`src/rtl/vga_plot_arbiter_if.sv`:
```
// Request/plot bundle between the sprite controllers and the framebuffer plot arbiter.
// The master side is the requester bank; the slave side is the arbiter.
interface vga_plot_arbiter_if #(
  parameter int NREQ = 4
);
  logic [NREQ-1:0]   req;
  logic [8*NREQ-1:0] req_x;
  logic [7*NREQ-1:0] req_y;
  logic [3*NREQ-1:0] req_colour;
  logic [NREQ-1:0]   grant;
  logic              busy;
  logic              done;
  logic              plot;
  logic [7:0]        x_out;
  logic [6:0]        y_out;
  logic [2:0]        colour_out;

  modport master (
    output req, req_x, req_y, req_colour,
    input  grant, busy, done, plot, x_out, y_out, colour_out
  );

  modport slave (
    input  req, req_x, req_y, req_colour,
    output grant, busy, done, plot, x_out, y_out, colour_out
  );
endinterface

```
`src/rtl/vga_plot_arbiter.sv`:
```
// Round-robin arbiter sharing the framebuffer write port; walks a SIZE x SIZE square
// in raster order at one pixel per clock, clipping pixels outside the screen.
module vga_plot_arbiter #(
  parameter int NREQ = 4,
  parameter int SIZE = 4,
  parameter int XMAX = 160,
  parameter int YMAX = 120
) (
  input  logic              clock,
  input  logic              reset_n,
  vga_plot_arbiter_if.slave bus
);
  localparam int PW = $clog2(NREQ);
  localparam int CW = (SIZE > 1) ? $clog2(SIZE) : 1;
  localparam logic [CW-1:0] LAST = CW'(SIZE - 1);
  localparam logic [PW:0]   NR   = (PW + 1)'(NREQ);
  localparam logic [PW-1:0] TOP  = PW'(NREQ - 1);
  localparam logic [8:0]    XLIM = 9'(XMAX);
  localparam logic [8:0]    YLIM = 9'(YMAX);

  typedef enum logic [1:0] {IDLE, PLOT, DONE} state_t;

  state_t          state_q, state_d;
  logic [CW-1:0]   dx_q, dx_d, dy_q, dy_d;
  logic [PW-1:0]   rr_q, rr_d, win_q, win_d;
  logic [7:0]      bx_q, bx_d;
  logic [6:0]      by_q, by_d;
  logic [2:0]      bc_q, bc_d;
  logic [NREQ-1:0] grant_q, grant_d;
  logic            done_q, done_d;

  logic            found;
  logic [PW-1:0]   pick;
  logic [PW:0]     sum;
  logic [PW-1:0]   idx;
  logic [7:0]      pick_x;
  logic [6:0]      pick_y;
  logic [2:0]      pick_c;

  // Search starts at rr_q and wraps; rr_q < NREQ so one subtraction suffices.
  always_comb begin
    found = 1'b0;
    pick  = '0;
    sum   = '0;
    idx   = '0;
    for (int i = 0; i < NREQ; i++) begin
      sum = {1'b0, rr_q} + (PW + 1)'(i);
      if (sum >= NR) sum = sum - NR;
      idx = sum[PW-1:0];
      if (!found && bus.req[idx]) begin
        found = 1'b1;
        pick  = idx;
      end
    end
  end

  always_comb begin
    pick_x = '0;
    pick_y = '0;
    pick_c = '0;
    for (int j = 0; j < NREQ; j++) begin
      if (PW'(j) == pick) begin
        pick_x = bus.req_x[8*j +: 8];
        pick_y = bus.req_y[7*j +: 7];
        pick_c = bus.req_colour[3*j +: 3];
      end
    end
  end

  always_comb begin
    state_d = state_q;
    dx_d    = dx_q;
    dy_d    = dy_q;
    rr_d    = rr_q;
    win_d   = win_q;
    bx_d    = bx_q;
    by_d    = by_q;
    bc_d    = bc_q;
    grant_d = '0;
    done_d  = 1'b0;
    case (state_q)
      IDLE: begin
        if (found) begin
          win_d   = pick;
          bx_d    = pick_x;
          by_d    = pick_y;
          bc_d    = pick_c;
          grant_d = {{(NREQ-1){1'b0}}, 1'b1} << pick;
          dx_d    = '0;
          dy_d    = '0;
          state_d = PLOT;
        end
      end
      PLOT: begin
        if (dx_q == LAST && dy_q == LAST) begin
          state_d = DONE;
          done_d  = 1'b1;
        end else if (dx_q == LAST) begin
          dx_d = '0;
          dy_d = dy_q + 1'b1;
        end else begin
          dx_d = dx_q + 1'b1;
        end
      end
      DONE: begin
        rr_d    = (win_q == TOP) ? '0 : win_q + 1'b1;
        state_d = IDLE;
      end
      default: state_d = IDLE;
    endcase
  end

  always_ff @(posedge clock) begin
    if (!reset_n) begin
      state_q <= IDLE;
      dx_q    <= '0;
      dy_q    <= '0;
      rr_q    <= '0;
      win_q   <= '0;
      bx_q    <= '0;
      by_q    <= '0;
      bc_q    <= '0;
      grant_q <= '0;
      done_q  <= 1'b0;
    end else begin
      state_q <= state_d;
      dx_q    <= dx_d;
      dy_q    <= dy_d;
      rr_q    <= rr_d;
      win_q   <= win_d;
      bx_q    <= bx_d;
      by_q    <= by_d;
      bc_q    <= bc_d;
      grant_q <= grant_d;
      done_q  <= done_d;
    end
  end

  logic       in_plot;
  logic [8:0] px, py;

  assign in_plot = (state_q == PLOT);
  assign px      = {1'b0, bx_q} + {{(9-CW){1'b0}}, dx_q};
  assign py      = {2'b0, by_q} + {{(9-CW){1'b0}}, dy_q};

  assign bus.grant      = grant_q;
  assign bus.done       = done_q;
  assign bus.busy       = (state_q != IDLE);
  assign bus.plot       = in_plot && (px < XLIM) && (py < YLIM);
  assign bus.x_out      = in_plot ? px[7:0] : 8'd0;
  assign bus.y_out      = in_plot ? py[6:0] : 7'd0;
  assign bus.colour_out = in_plot ? bc_q : 3'd0;
endmodule
```
`src/flat_wrapper.sv`:
```
// flat-port wrapper written by rule: the top's interface ports become plain ports
module vga_plot_arbiter_flat 
#(
  parameter int NREQ = 4,
  parameter int SIZE = 4,
  parameter int XMAX = 160,
  parameter int YMAX = 120
)
  (clock, reset_n, bus_req, bus_req_x, bus_req_y, bus_req_colour, bus_grant, bus_busy, bus_done, bus_plot, bus_x_out, bus_y_out, bus_colour_out);
  vga_plot_arbiter_if #(.NREQ(NREQ)) bus_i ();
  input  logic clock;
  input  logic reset_n;
  input wire logic [$bits(bus_i.req)-1:0] bus_req;
  input wire logic [$bits(bus_i.req_x)-1:0] bus_req_x;
  input wire logic [$bits(bus_i.req_y)-1:0] bus_req_y;
  input wire logic [$bits(bus_i.req_colour)-1:0] bus_req_colour;
  output wire logic [$bits(bus_i.grant)-1:0] bus_grant;
  output wire logic [$bits(bus_i.busy)-1:0] bus_busy;
  output wire logic [$bits(bus_i.done)-1:0] bus_done;
  output wire logic [$bits(bus_i.plot)-1:0] bus_plot;
  output wire logic [$bits(bus_i.x_out)-1:0] bus_x_out;
  output wire logic [$bits(bus_i.y_out)-1:0] bus_y_out;
  output wire logic [$bits(bus_i.colour_out)-1:0] bus_colour_out;
  assign bus_i.req = bus_req;
  assign bus_i.req_x = bus_req_x;
  assign bus_i.req_y = bus_req_y;
  assign bus_i.req_colour = bus_req_colour;
  assign bus_grant = bus_i.grant;
  assign bus_busy = bus_i.busy;
  assign bus_done = bus_i.done;
  assign bus_plot = bus_i.plot;
  assign bus_x_out = bus_i.x_out;
  assign bus_y_out = bus_i.y_out;
  assign bus_colour_out = bus_i.colour_out;
  vga_plot_arbiter #(.NREQ(NREQ), .SIZE(SIZE), .XMAX(XMAX), .YMAX(YMAX)) u_core (.clock(clock), .reset_n(reset_n), .bus(bus_i));
endmodule
```
`config.mk`:
```
export PLATFORM = ihp-sg13g2
export DESIGN_NAME = vga_plot_arbiter_flat
export DESIGN_NICKNAME = d
export VERILOG_FILES = /design/src/rtl/vga_plot_arbiter_if.sv /design/src/rtl/vga_plot_arbiter.sv /design/src/flat_wrapper.sv
export SDC_FILE = /design/constraint.sdc
export NUM_CORES = 1
export LEC_CHECK = 0
export ABC_AREA = 1
export ABC_CLOCK_PERIOD_IN_PS = 1400
export BUFFER_PORTS_ARGS = -buffer_cell sg13g2_buf_2
export CORE_UTILIZATION = 47
export DETAILED_ROUTE_END_ITERATION = 16
export PLACE_DENSITY = 0.89
export SYNTH_ARGS = -nofsm -noshare
export SYNTH_HDL_FRONTEND = slang
export SYNTH_SLANG_ARGS = --single-unit
```
`constraint.sdc`:
```
create_clock -name clock -period 1.4 [get_ports clock]
set_clock_uncertainty 0.2 [all_clocks]
set_input_delay 0.21 -clock clock [delete_from_list [all_inputs] [get_ports clock]]
set_output_delay 0.21 -clock clock [all_outputs]
set_load 0.05 [all_outputs]
```
==> metrics.yaml, run 1 <==
placement:
  placed_area_sq_um: 6452
  place_ws_ps: -365.1
  routabilityCongestion: 0.5777
  portBuffers: 102
  dp_hpwl_um: 10930
clock_network:
  clock_latency_ps: 230
  cts_root_buf: "buf_4"
  cts_sinks: 33
  clock_path_buffers: 2
  cts_buffers: 9
  htree_levels: 3
  clk_pin_slew_ps: 50
  cts_tree: "done"
grt:
  grt_overflow: 0
  grt_pass1_wl_um: 25680
  first_global_vias: 3683
  track_usage_pct: 13.19
  antenna_found_initial: 0
  grt_max_degree: 9
worst_setup_path:
  cpMaxStageDelayCell: "dfrbpq_2"
  critical_path_class: "reg -> reg"
  crit_path_max_fanout: 7
  end_kind: "flop"
  startpoint_type: "flop"
  critPathRequiredTime_ps: 1310
  path_common_cell: "nand2_2"
  max_stage_delay_ps: 270
  crit_chain: "buf_8 -> xor2_1 -> nor2_1 -> nor2_2 -> nand3_1 -> nand2_2 -> nand2_2 -> nand2_2 -> buf_2 -> buf_8 -> nand2_2 -> o21ai_1 -> nor2_1 -> nor2_1"
  arrival_ps: 1920
detailed_routing:
  totalWireLength_um: 20700
  drt_iter0_markers: 605
  first_pass_iters: 5
  drt-wirelength-per-cell_um: 32.49
  drtAntennaViolNets: 0
  drc: 0
  num_vias: 4137
  viasPerCell: 6.495
sta:
  fin_crit_sh_pct: 144.0
  setup_ws_ps: -616.2
  setup_viol: 43
  clock.fmax_ghz: 0.4960
  rsz0062_at_grt: "yes"
  timing_hold_violations_final: 0
  fin_crit_ps: 2016
  worst_pin_slew_ps: 230.8
  max_slew_margin_pct: 90.80
  slew_violations: 0
  drv_fanout: 0
floorplan:
  std_cell_rows: 25
  pin_count: 103
  die_h_um: 132.9
  initial_utilization_pct: 48.97
  coreArea_sq_um: 9208
  taps: 0
  die_w_um: 132.9
  die-area_sq_um: 17670
yosys:
  ys_seq_area_share_pct: 35.86
  synthesis.area_sq_um: 4509
  ys_seq_elements: 33
  syn_inst: 376
  avgSynthCellArea_sq_um: 11.99
  synth_cell_type_count: 24
  yosysWarnings: 1
outcome:
  violations: "negative setup slack"
  status: "finished with violations"
final_layout:
  drive_above_1_share_pct: 48.98
  mostFrequentLayoutCell: "buf_2"
  area_growth_pct: 79.11
  nets: 710
  final_area_sq_um: 8076
  diodes: 0
  final_cell_mix: "buf_2 (102), buf_1 (73), nand3_1 (51), nand2_2 (46), buf_8 (46)"
  fillers: 249
flow_run:
  drv_cap: 0
pwr:
  p_leak_uw: 0.1753
  power_density_nw_per_um2: 368.9
  totalPowerFinal_uw: 2979
  ir_drop_v: 0.004272
worst_hold_path:
  holdCritPathClass: "in -> reg"
critical path, delay by kind of cell, from the launching register on:
kind	cells	cell delay, ps
simple gates	9	800
buf+inv	3	310
flops	1	270
compound gates	1	160
xor+xnor	1	140
metrics by stage:
step                      std cells  hold WS [ps]  util, %  setup TNS (ps)
after floorplan                 408         71.85        -           -2169
after global placement          583         91.14    70.07           -5582
after detailed placement        583         95.18    70.07           -7944
after CTS                       633         39.75    81.89           -9061
after global routing            637         62.49    87.70          -20320
final                           637         73.71    87.70          -17140
layer usage:
layer	global-route usage [%]	part of all wire, %	wire length [um]
Metal3	17.12	36	7416
Metal2	35.80	46	9559
Metal5	0	0.26	53
Metal4	2.563	18	3668
registers in the layout (all words and copies together) (netlist names), 2 cells and up:
| signal | flops |
|---|---|
| u_core.win_q | 2 |
| u_core.by_q | 7 |
| u_core.state_q | 2 |
| u_core.bus.grant | 4 |
| u_core.dy_q | 2 |
| u_core.bx_q | 8 |
| u_core.rr_q | 2 |
| u_core.dx_q | 2 |
| u_core.bc_q | 3 |
where the power goes:
| group | total [uW] | switching [uW] | internal, uW |
|---|---|---|---|
| clock | 551 | 299 | 251 |
| combinational | 1010 | 541 | 473 |
| sequential | 1410 | 45.8 | 1370 |
| total | 2980 | 886 | 2090 |
cell families (layout without fill, tap and decap cells):
logic type | after synthesis | after routing | share of synthesized area (%)
simple gates | 221 | 221 | 40.36
compound gates | 57 | 57 | 11.63
buf+inv | 55 | 284 | 9.095
flops | 33 | 33 | 35.86
xor+xnor | 9 | 9 | 2.897
other cells | 1 | 33 | 0.1610
final timing paths:
check	startpoint	endpoint	slack [ps]	depth (start not counted)
worst min register to register	u_core.win_q[0]	u_core.rr_q[0]	150	1
worst max-delay path	u_core.rr_q[0]	u_core.by_q[4]	-620	14
worst min-delay path	bus_req_x[0]	u_core.bx_q[0]	70	4
worst max register to register	u_core.rr_q[0]	u_core.by_q[4]	-620	14
cell usage after synthesis:
cell type / instances / area share, %
nor2b_2: 1 / 0.28
nor3_1: 17 / 3.4
buf_8: 4 / 2.1
a22oi_1: 1 / 0.24
and2_1: 1 / 0.20
nor2b_1: 21 / 4.2
buf_4: 1 / 0.32
xnor2_1: 6 / 1.9
nor2_1: 49 / 7.9
buf_1: 10 / 1.6
xor2_1: 3 / 0.97
a21oi_1: 22 / 4.4
nand2_1: 69 / 11
a21oi_2: 1 / 0.32
buf_2: 2 / 0.40
inv_1: 36 / 4.3
nand3_1: 51 / 10
nand2b_2: 1 / 0.32
o21ai_1: 33 / 6.6
tiehi: 1 / 0.16
nand2_2: 4 / 0.97
nor2_2: 7 / 1.7
dfrbpq_1: 33 / 36
inv_2: 2 / 0.32
final cells by class:
type / instances / area [sq um] / area share, %
tie: 33 / 239.5 / 2.966
clock buffer: 9 / 130.6 / 1.618
inverter: 38 / 250.4 / 3.100
multi-input combinational: 287 / 2959 / 36.64
timing repair buffer: 230 / 2827 / 35.00
clock inverter: 7 / 38.10 / 0.4718
sequential: 33 / 1631 / 20.20
what timing repair did:
action	CTS	global route
hold buffers	1	0
gates resized for setup	112	79
setup endpoints to repair	47	48
hold endpoints to repair	2	0
setup buffers	39	37
pin swaps	30	45
Power figures use the tool's default switching activity.
==> inputs of run 2 (changes only) <==
Settings changed: CAP_MARGIN from default to 20, PLACE_DENSITY 0.89 to 0.85.
==> run 2 against run 1 <==
The flow still finishes with violations (negative setup slack). Utilization grew 2.8 points. Global-route usage increased by 0.95 points. Critical path depth shrank 2. Hold slack better by 9.1 ps. Critical endpoint is now bus_plot. Largest cell class is now buffers.
==> metrics.yaml, run 2 (synthesis results as in run 1) <==
pwr:
  p_leak_uw: 0.1711
  ir_drop_v: 0.003595
  power_density_nw_per_um2: 368.5
grt:
  antenna_found_initial: 0
  grt_overflow: 0
  grt_max_degree: 9
  grt_pass1_wl_um: 26980
  first_global_vias: 3772
  track_usage_pct: 14.13
placement:
  portBuffers: 102
  dp_hpwl_um: 10510
  routabilityCongestion: 0.5867
floorplan:
  die-area_sq_um: 17670
  initial_utilization_pct: 48.97
  pin_count: 103
  die_w_um: 132.9
  coreArea_sq_um: 9208
  die_h_um: 132.9
  std_cell_rows: 25
  taps: 0
worst_setup_path:
  crit_path_start: "u_core.bx_q[1]"
  critical_path_class: "reg -> out"
  critPathRequiredTime_ps: 990
  crit_path_max_fanout: 2
  end_kind: "output pin"
  startpoint_type: "flop"
  arrival_ps: 1620
  timing.rr.start: "u_core.rr_q[0]"
final_layout:
  final_util_pct: 90.50
  drive_above_1_share_pct: 48.40
  mostFrequentLayoutCell: "buf_2"
  final_cell_mix: "buf_2 (105), buf_1 (87), nand3_1 (51), nand2_2 (49), buf_8 (49)"
  diodes: 0
  largest-register: "u_core.bx_q"
  area_growth_pct: 84.83
  largest_reg_flops: 8
  nets: 730
detailed_routing:
  totalWireLength_um: 22620
  drt_iter0_markers: 591
  first_pass_iters: 5
  wl_metal4_um: 4904
  wl_metal3_um: 8164
  drc: 0
  wl_metal2_um: 9513
  viasPerCell: 6.706
  drtAntennaViolNets: 0
  drt-wirelength-per-cell_um: 34.43
  num_vias: 4406
sta:
  fin_crit_ps: 2027
  drv_fanout: 0
  fin_crit_sh_pct: 144.8
  clock.fmax_ghz: 0.4935
  setup_ws_ps: -626.5
  whs_ps: 82.78
  rsz0062_at_grt: "yes"
  timing_hold_violations_final: 0
  setup_viol: 44
  slew_violations: 0
  worst_pin_slew_ps: 224.1
  max_slew_margin_pct: 91.06
worst_hold_path:
  holdCritPathClass: "in -> reg"
  worstHoldStart: "bus_req_x[0]"
outcome:
  status: "finished with violations"
  violations: "negative setup slack"
clock_network:
  clock_path_buffers: 2
  clk_pin_slew_ps: 50
  cts_sinks: 33
  cts_root_buf: "buf_4"
  cts_tree: "done"
  cts_buffers: 9
  clock_latency_ps: 240
  htree_levels: 3
flow_run:
  drv_cap: 0
==> run 2: repair_timing <==
item / in CTS / in global routing
pin swaps: 39 / 49
endpoints found under the setup margin: 46 / 48
endpoints found under the hold margin: 1 / 0
gates resized for setup: 123 / 82
setup buffers: 52 / 35
gates cloned: 0 / 0
hold buffers: 1 / 0
==> run 2: routing by layer <==
metal / global-route usage [%] / share of wire (%) / up-vias
Metal1: - / - / 1778
Metal2: 37.59 / 42 / 2055
Metal5: 0 / 0.17 / -
Metal3: 18.55 / 36 / 565
Metal4: 3.257 / 22 / 8
==> run 2: power by group <==
part / total, uW / switching (uW) / internal (uW)
Clock: 554 / 303 / 252
Combinational: 1100 / 575 / 526
Sequential: 1420 / 46.9 / 1370
Total: 3070 / 925 / 2150
==> run 2: area by class of cell <==
cell class / count / area, sq um
repair buffers: 250 / 3088
inverters: 38 / 241.3
multi-input cells: 287 / 2965
fillers: 193 / 874.5
clock inverters: 7 / 38.10
tie cells: 33 / 239.5
clock buffers: 9 / 130.6
flip-flops and latches: 33 / 1631
==> run 2: path summary, 6_finish.rpt <==
path | endpoint | slack (ps) | cells after the start
max | bus_plot | -630 | 12
min | u_core.bx_q[0] | 80 | 4
max reg2reg | u_core.by_q[0] | -580 | 19
min reg2reg | u_core.win_q[1] | 160 | 2
==> run 2: worst max-delay path: stages (launching register included) <==
cell	delay, ps
dfrbpq_2	200
xor2_1	140
nand2_2	90
nand2_2	60
nand2_2	60
nor2b_2	80
nand2_2	70
nor2_2	80
buf_1	90
xnor2_1	130
a21oi_2	100
nor3_2	150
buf_8	130
==> run 2: per-stage QoR <==
stage | std cells | total power (uW) | instance area [sq um] | worst slack, ps | setup TNS [ps]
4_1_cts | 644 | 2787 | 7865 | -428.8 | -10080
3_3_place_gp | 586 | 2058 | 6554 | -269.6 | -5040
5_1_grt | 657 | 3160 | 8334 | -694.6 | -21680
3_5_place_dp | 588 | 2084 | 6568 | -327.5 | -7715
6_report | 657 | 3071 | 8334 | -626.5 | -18070
2_1_floorplan | 408 | 1794 | 4964 | -254.6 | -2169
==> inputs of run 3 (changes only) <==
Settings changed: ABC_CLOCK_PERIOD_IN_PS 1400 to 2000, CORE_UTILIZATION 47 to 52, PLACE_DENSITY 0.85 to 0.89.
Clock period 1.4 ns to 2 ns, I/O delays scaled along.
==> run 3 against run 2 <==
The flow now finishes without violations. Worst setup slack gained 680 ps. Sequential share of layout area grew 7.3 points. Via count is 33% lower. Routed wire length decreased by 49%. Clock-buffer cell count stayed put. Cell count down 16%. Critical path depth stayed put. Non-clock buffer count is 107 lower. Power shrank 44%. Combinational power down 64%. Utilization fell by 18 points. Largest cell class is now multi-input gates. Largest power group unchanged.
==> metrics.yaml, run 3 (synthesis results as in run 1) <==
outcome:
  status: "complete, no violations"
grt:
  grt_use_metal4_pct: 0.3797
  antenna_found_initial: 0
  grt_pass1_wl_um: 17370
  grt_max_degree: 9
  track_usage_pct: 9.678
  first_global_vias: 2894
  grt_overflow: 0
  use_metal2_pct: 22.81
  grtUsagemetal3_pct: 16.27
  top_usage_layer: "Metal2"
detailed_routing:
  drc: 0
  totalWireLength_um: 11540
  drt_iter0_markers: 161
  first_pass_iters: 4
  drtAntennaViolNets: 0
  num_vias: 2952
  drt-wirelength-per-cell_um: 20.97
  viasPerCell: 5.367
pwr:
  power_density_nw_per_um2: 283.3
  p_leak_uw: 0.1862
  ir_drop_v: 0.002809
clock_network:
  clock_path_buffers: 2
  cts-hold-fix-buffers: 0
  cts_sinks: 33
  clk_pin_slew_ps: 40
  cts_buffers: 9
  clock_latency_ps: 220
  cts_tree: "done"
  htree_levels: 3
  cts_root_buf: "buf_4"
worst_hold_path:
  holdCritPathClass: "in -> reg"
  hold_end: "u_core.by_q[6]"
  holdPathStages: 3
  worstHoldStart: "reset_n"
floorplan:
  pin_count: 103
  die_w_um: 128.1
  std_cell_rows: 24
  taps: 0
  coreArea_sq_um: 8404
  die-area_sq_um: 16410
  die_h_um: 128.1
  initial_utilization_pct: 53.65
worst_setup_path:
  r2r_cells: 14
  crit_path_max_fanout: 4
  reg2reg_slack_ps: 160
  critical_path_class: "reg -> out"
  timing.rr.start: "u_core.rr_q[0]"
  critPathRequiredTime_ps: 1500
  arrival_ps: 1450
  end_kind: "output pin"
  startpoint_type: "flop"
  reg2reg_to: "u_core.bx_q[0]"
sta:
  setup_ws_ps: 52.58
  rsz0062_at_grt: "yes"
  slew_violations: 0
  worst_pin_slew_ps: 192.4
  setup_viol: 0
  drv_fanout: 0
  whs_ps: 91.41
  clock.fmax_ghz: 0.5135
  setup-tns-final_ps: 0
  max_slew_margin_pct: 92.32
  fin_crit_ps: 1947
  fin_crit_sh_pct: 97.37
  timing_hold_violations_final: 0
final_layout:
  diodes: 0
  drive_above_1_share_pct: 28.55
  mostFrequentLayoutCell: "buf_2"
  final-instance-count-excl-fill: 550
  nets: 623
  final_cell_mix: "buf_2 (107), nand2_1 (63), nand3_1 (51), nor2_1 (45), inv_1 (43)"
  final_util_pct: 72.15
  area_growth_pct: 34.49
  largest-register: "u_core.bx_q"
  largest_reg_flops: 8
flow_run:
  drv_cap: 0
placement:
  placed_cells: 523
  portBuffers: 102
  routabilityCongestion: 0.6107
  dp_hpwl_um: 9512
  place_ws_ps: -2.579
run 3: where the power goes:
| group | switching [uW] | total, uW | internal (uW) |
|---|---|---|---|
| clock | 165 | 341 | 175 |
| sequential | 26.3 | 985 | 959 |
| combinational | 236 | 393 | 157 |
run 3: worst max-delay path: stages, from the launching register on:
cell	delay [ps]
dfrbpq_2	210
xor2_1	130
nand2_1	90
nand2_2	50
nand2_2	50
nor2b_2	70
nand2_2	80
nor2_2	90
nand2_2	60
xnor2_1	110
a21oi_2	50
nor3_2	110
buf_8	120
run 3: worst max path at each step:
| stage | from | end | slack (ps) | depth (start not counted) |
|---|---|---|---|---|
| floorplan | u_core.dx_q[1] | bus_x_out[7] | 180 | 10 |
| detailed placement | u_core.rr_q[0] | u_core.bx_q[0] | -3 | 14 |
| finish | u_core.dx_q[1] | bus_plot | 50 | 12 |
| CTS | u_core.dx_q[1] | bus_plot | -10 | 12 |
| global placement | bus_req[1] | u_core.bc_q[2] | 100 | 14 |
| global route | u_core.dx_q[1] | bus_plot | -50 | 12 |
run 3: area by class of cell:
| cell class | count | area (sq um) |
|---|---|---|
| multi-input cells | 287 | 2531 |
| fillers | 405 | 2341 |
| flip-flops and latches | 33 | 1628 |
| repair buffers | 143 | 1286 |
| tie cells | 33 | 239.5 |
| inverters | 38 | 210.5 |
| clock buffers | 9 | 130.6 |
| clock inverters | 7 | 38.10 |
run 3: what timing repair did:
item / 4_1_cts / 5_1_grt
setup buffers: 5 / 6
gates resized for setup: 12 / 17
setup endpoints to repair: 10 / 22
pin swaps: 5 / 6
run 3: routing by layer:
metal,vias to the layer above,wire length [um]
Metal1,1547,-
Metal2,1290,5577
Metal3,109,5393
Metal4,6,552
Metal5,-,13
run 3: through the flow:
| step | cell area, sq um | power (uW) |
|---|---|---|
| global placement | 5712 | 1351 |
| floorplan | 4748 | 1231 |
| global route | 6064 | 1797 |
| CTS | 5960 | 1707 |
| detailed placement | 5712 | 1361 |
| finish | 6064 | 1718 |
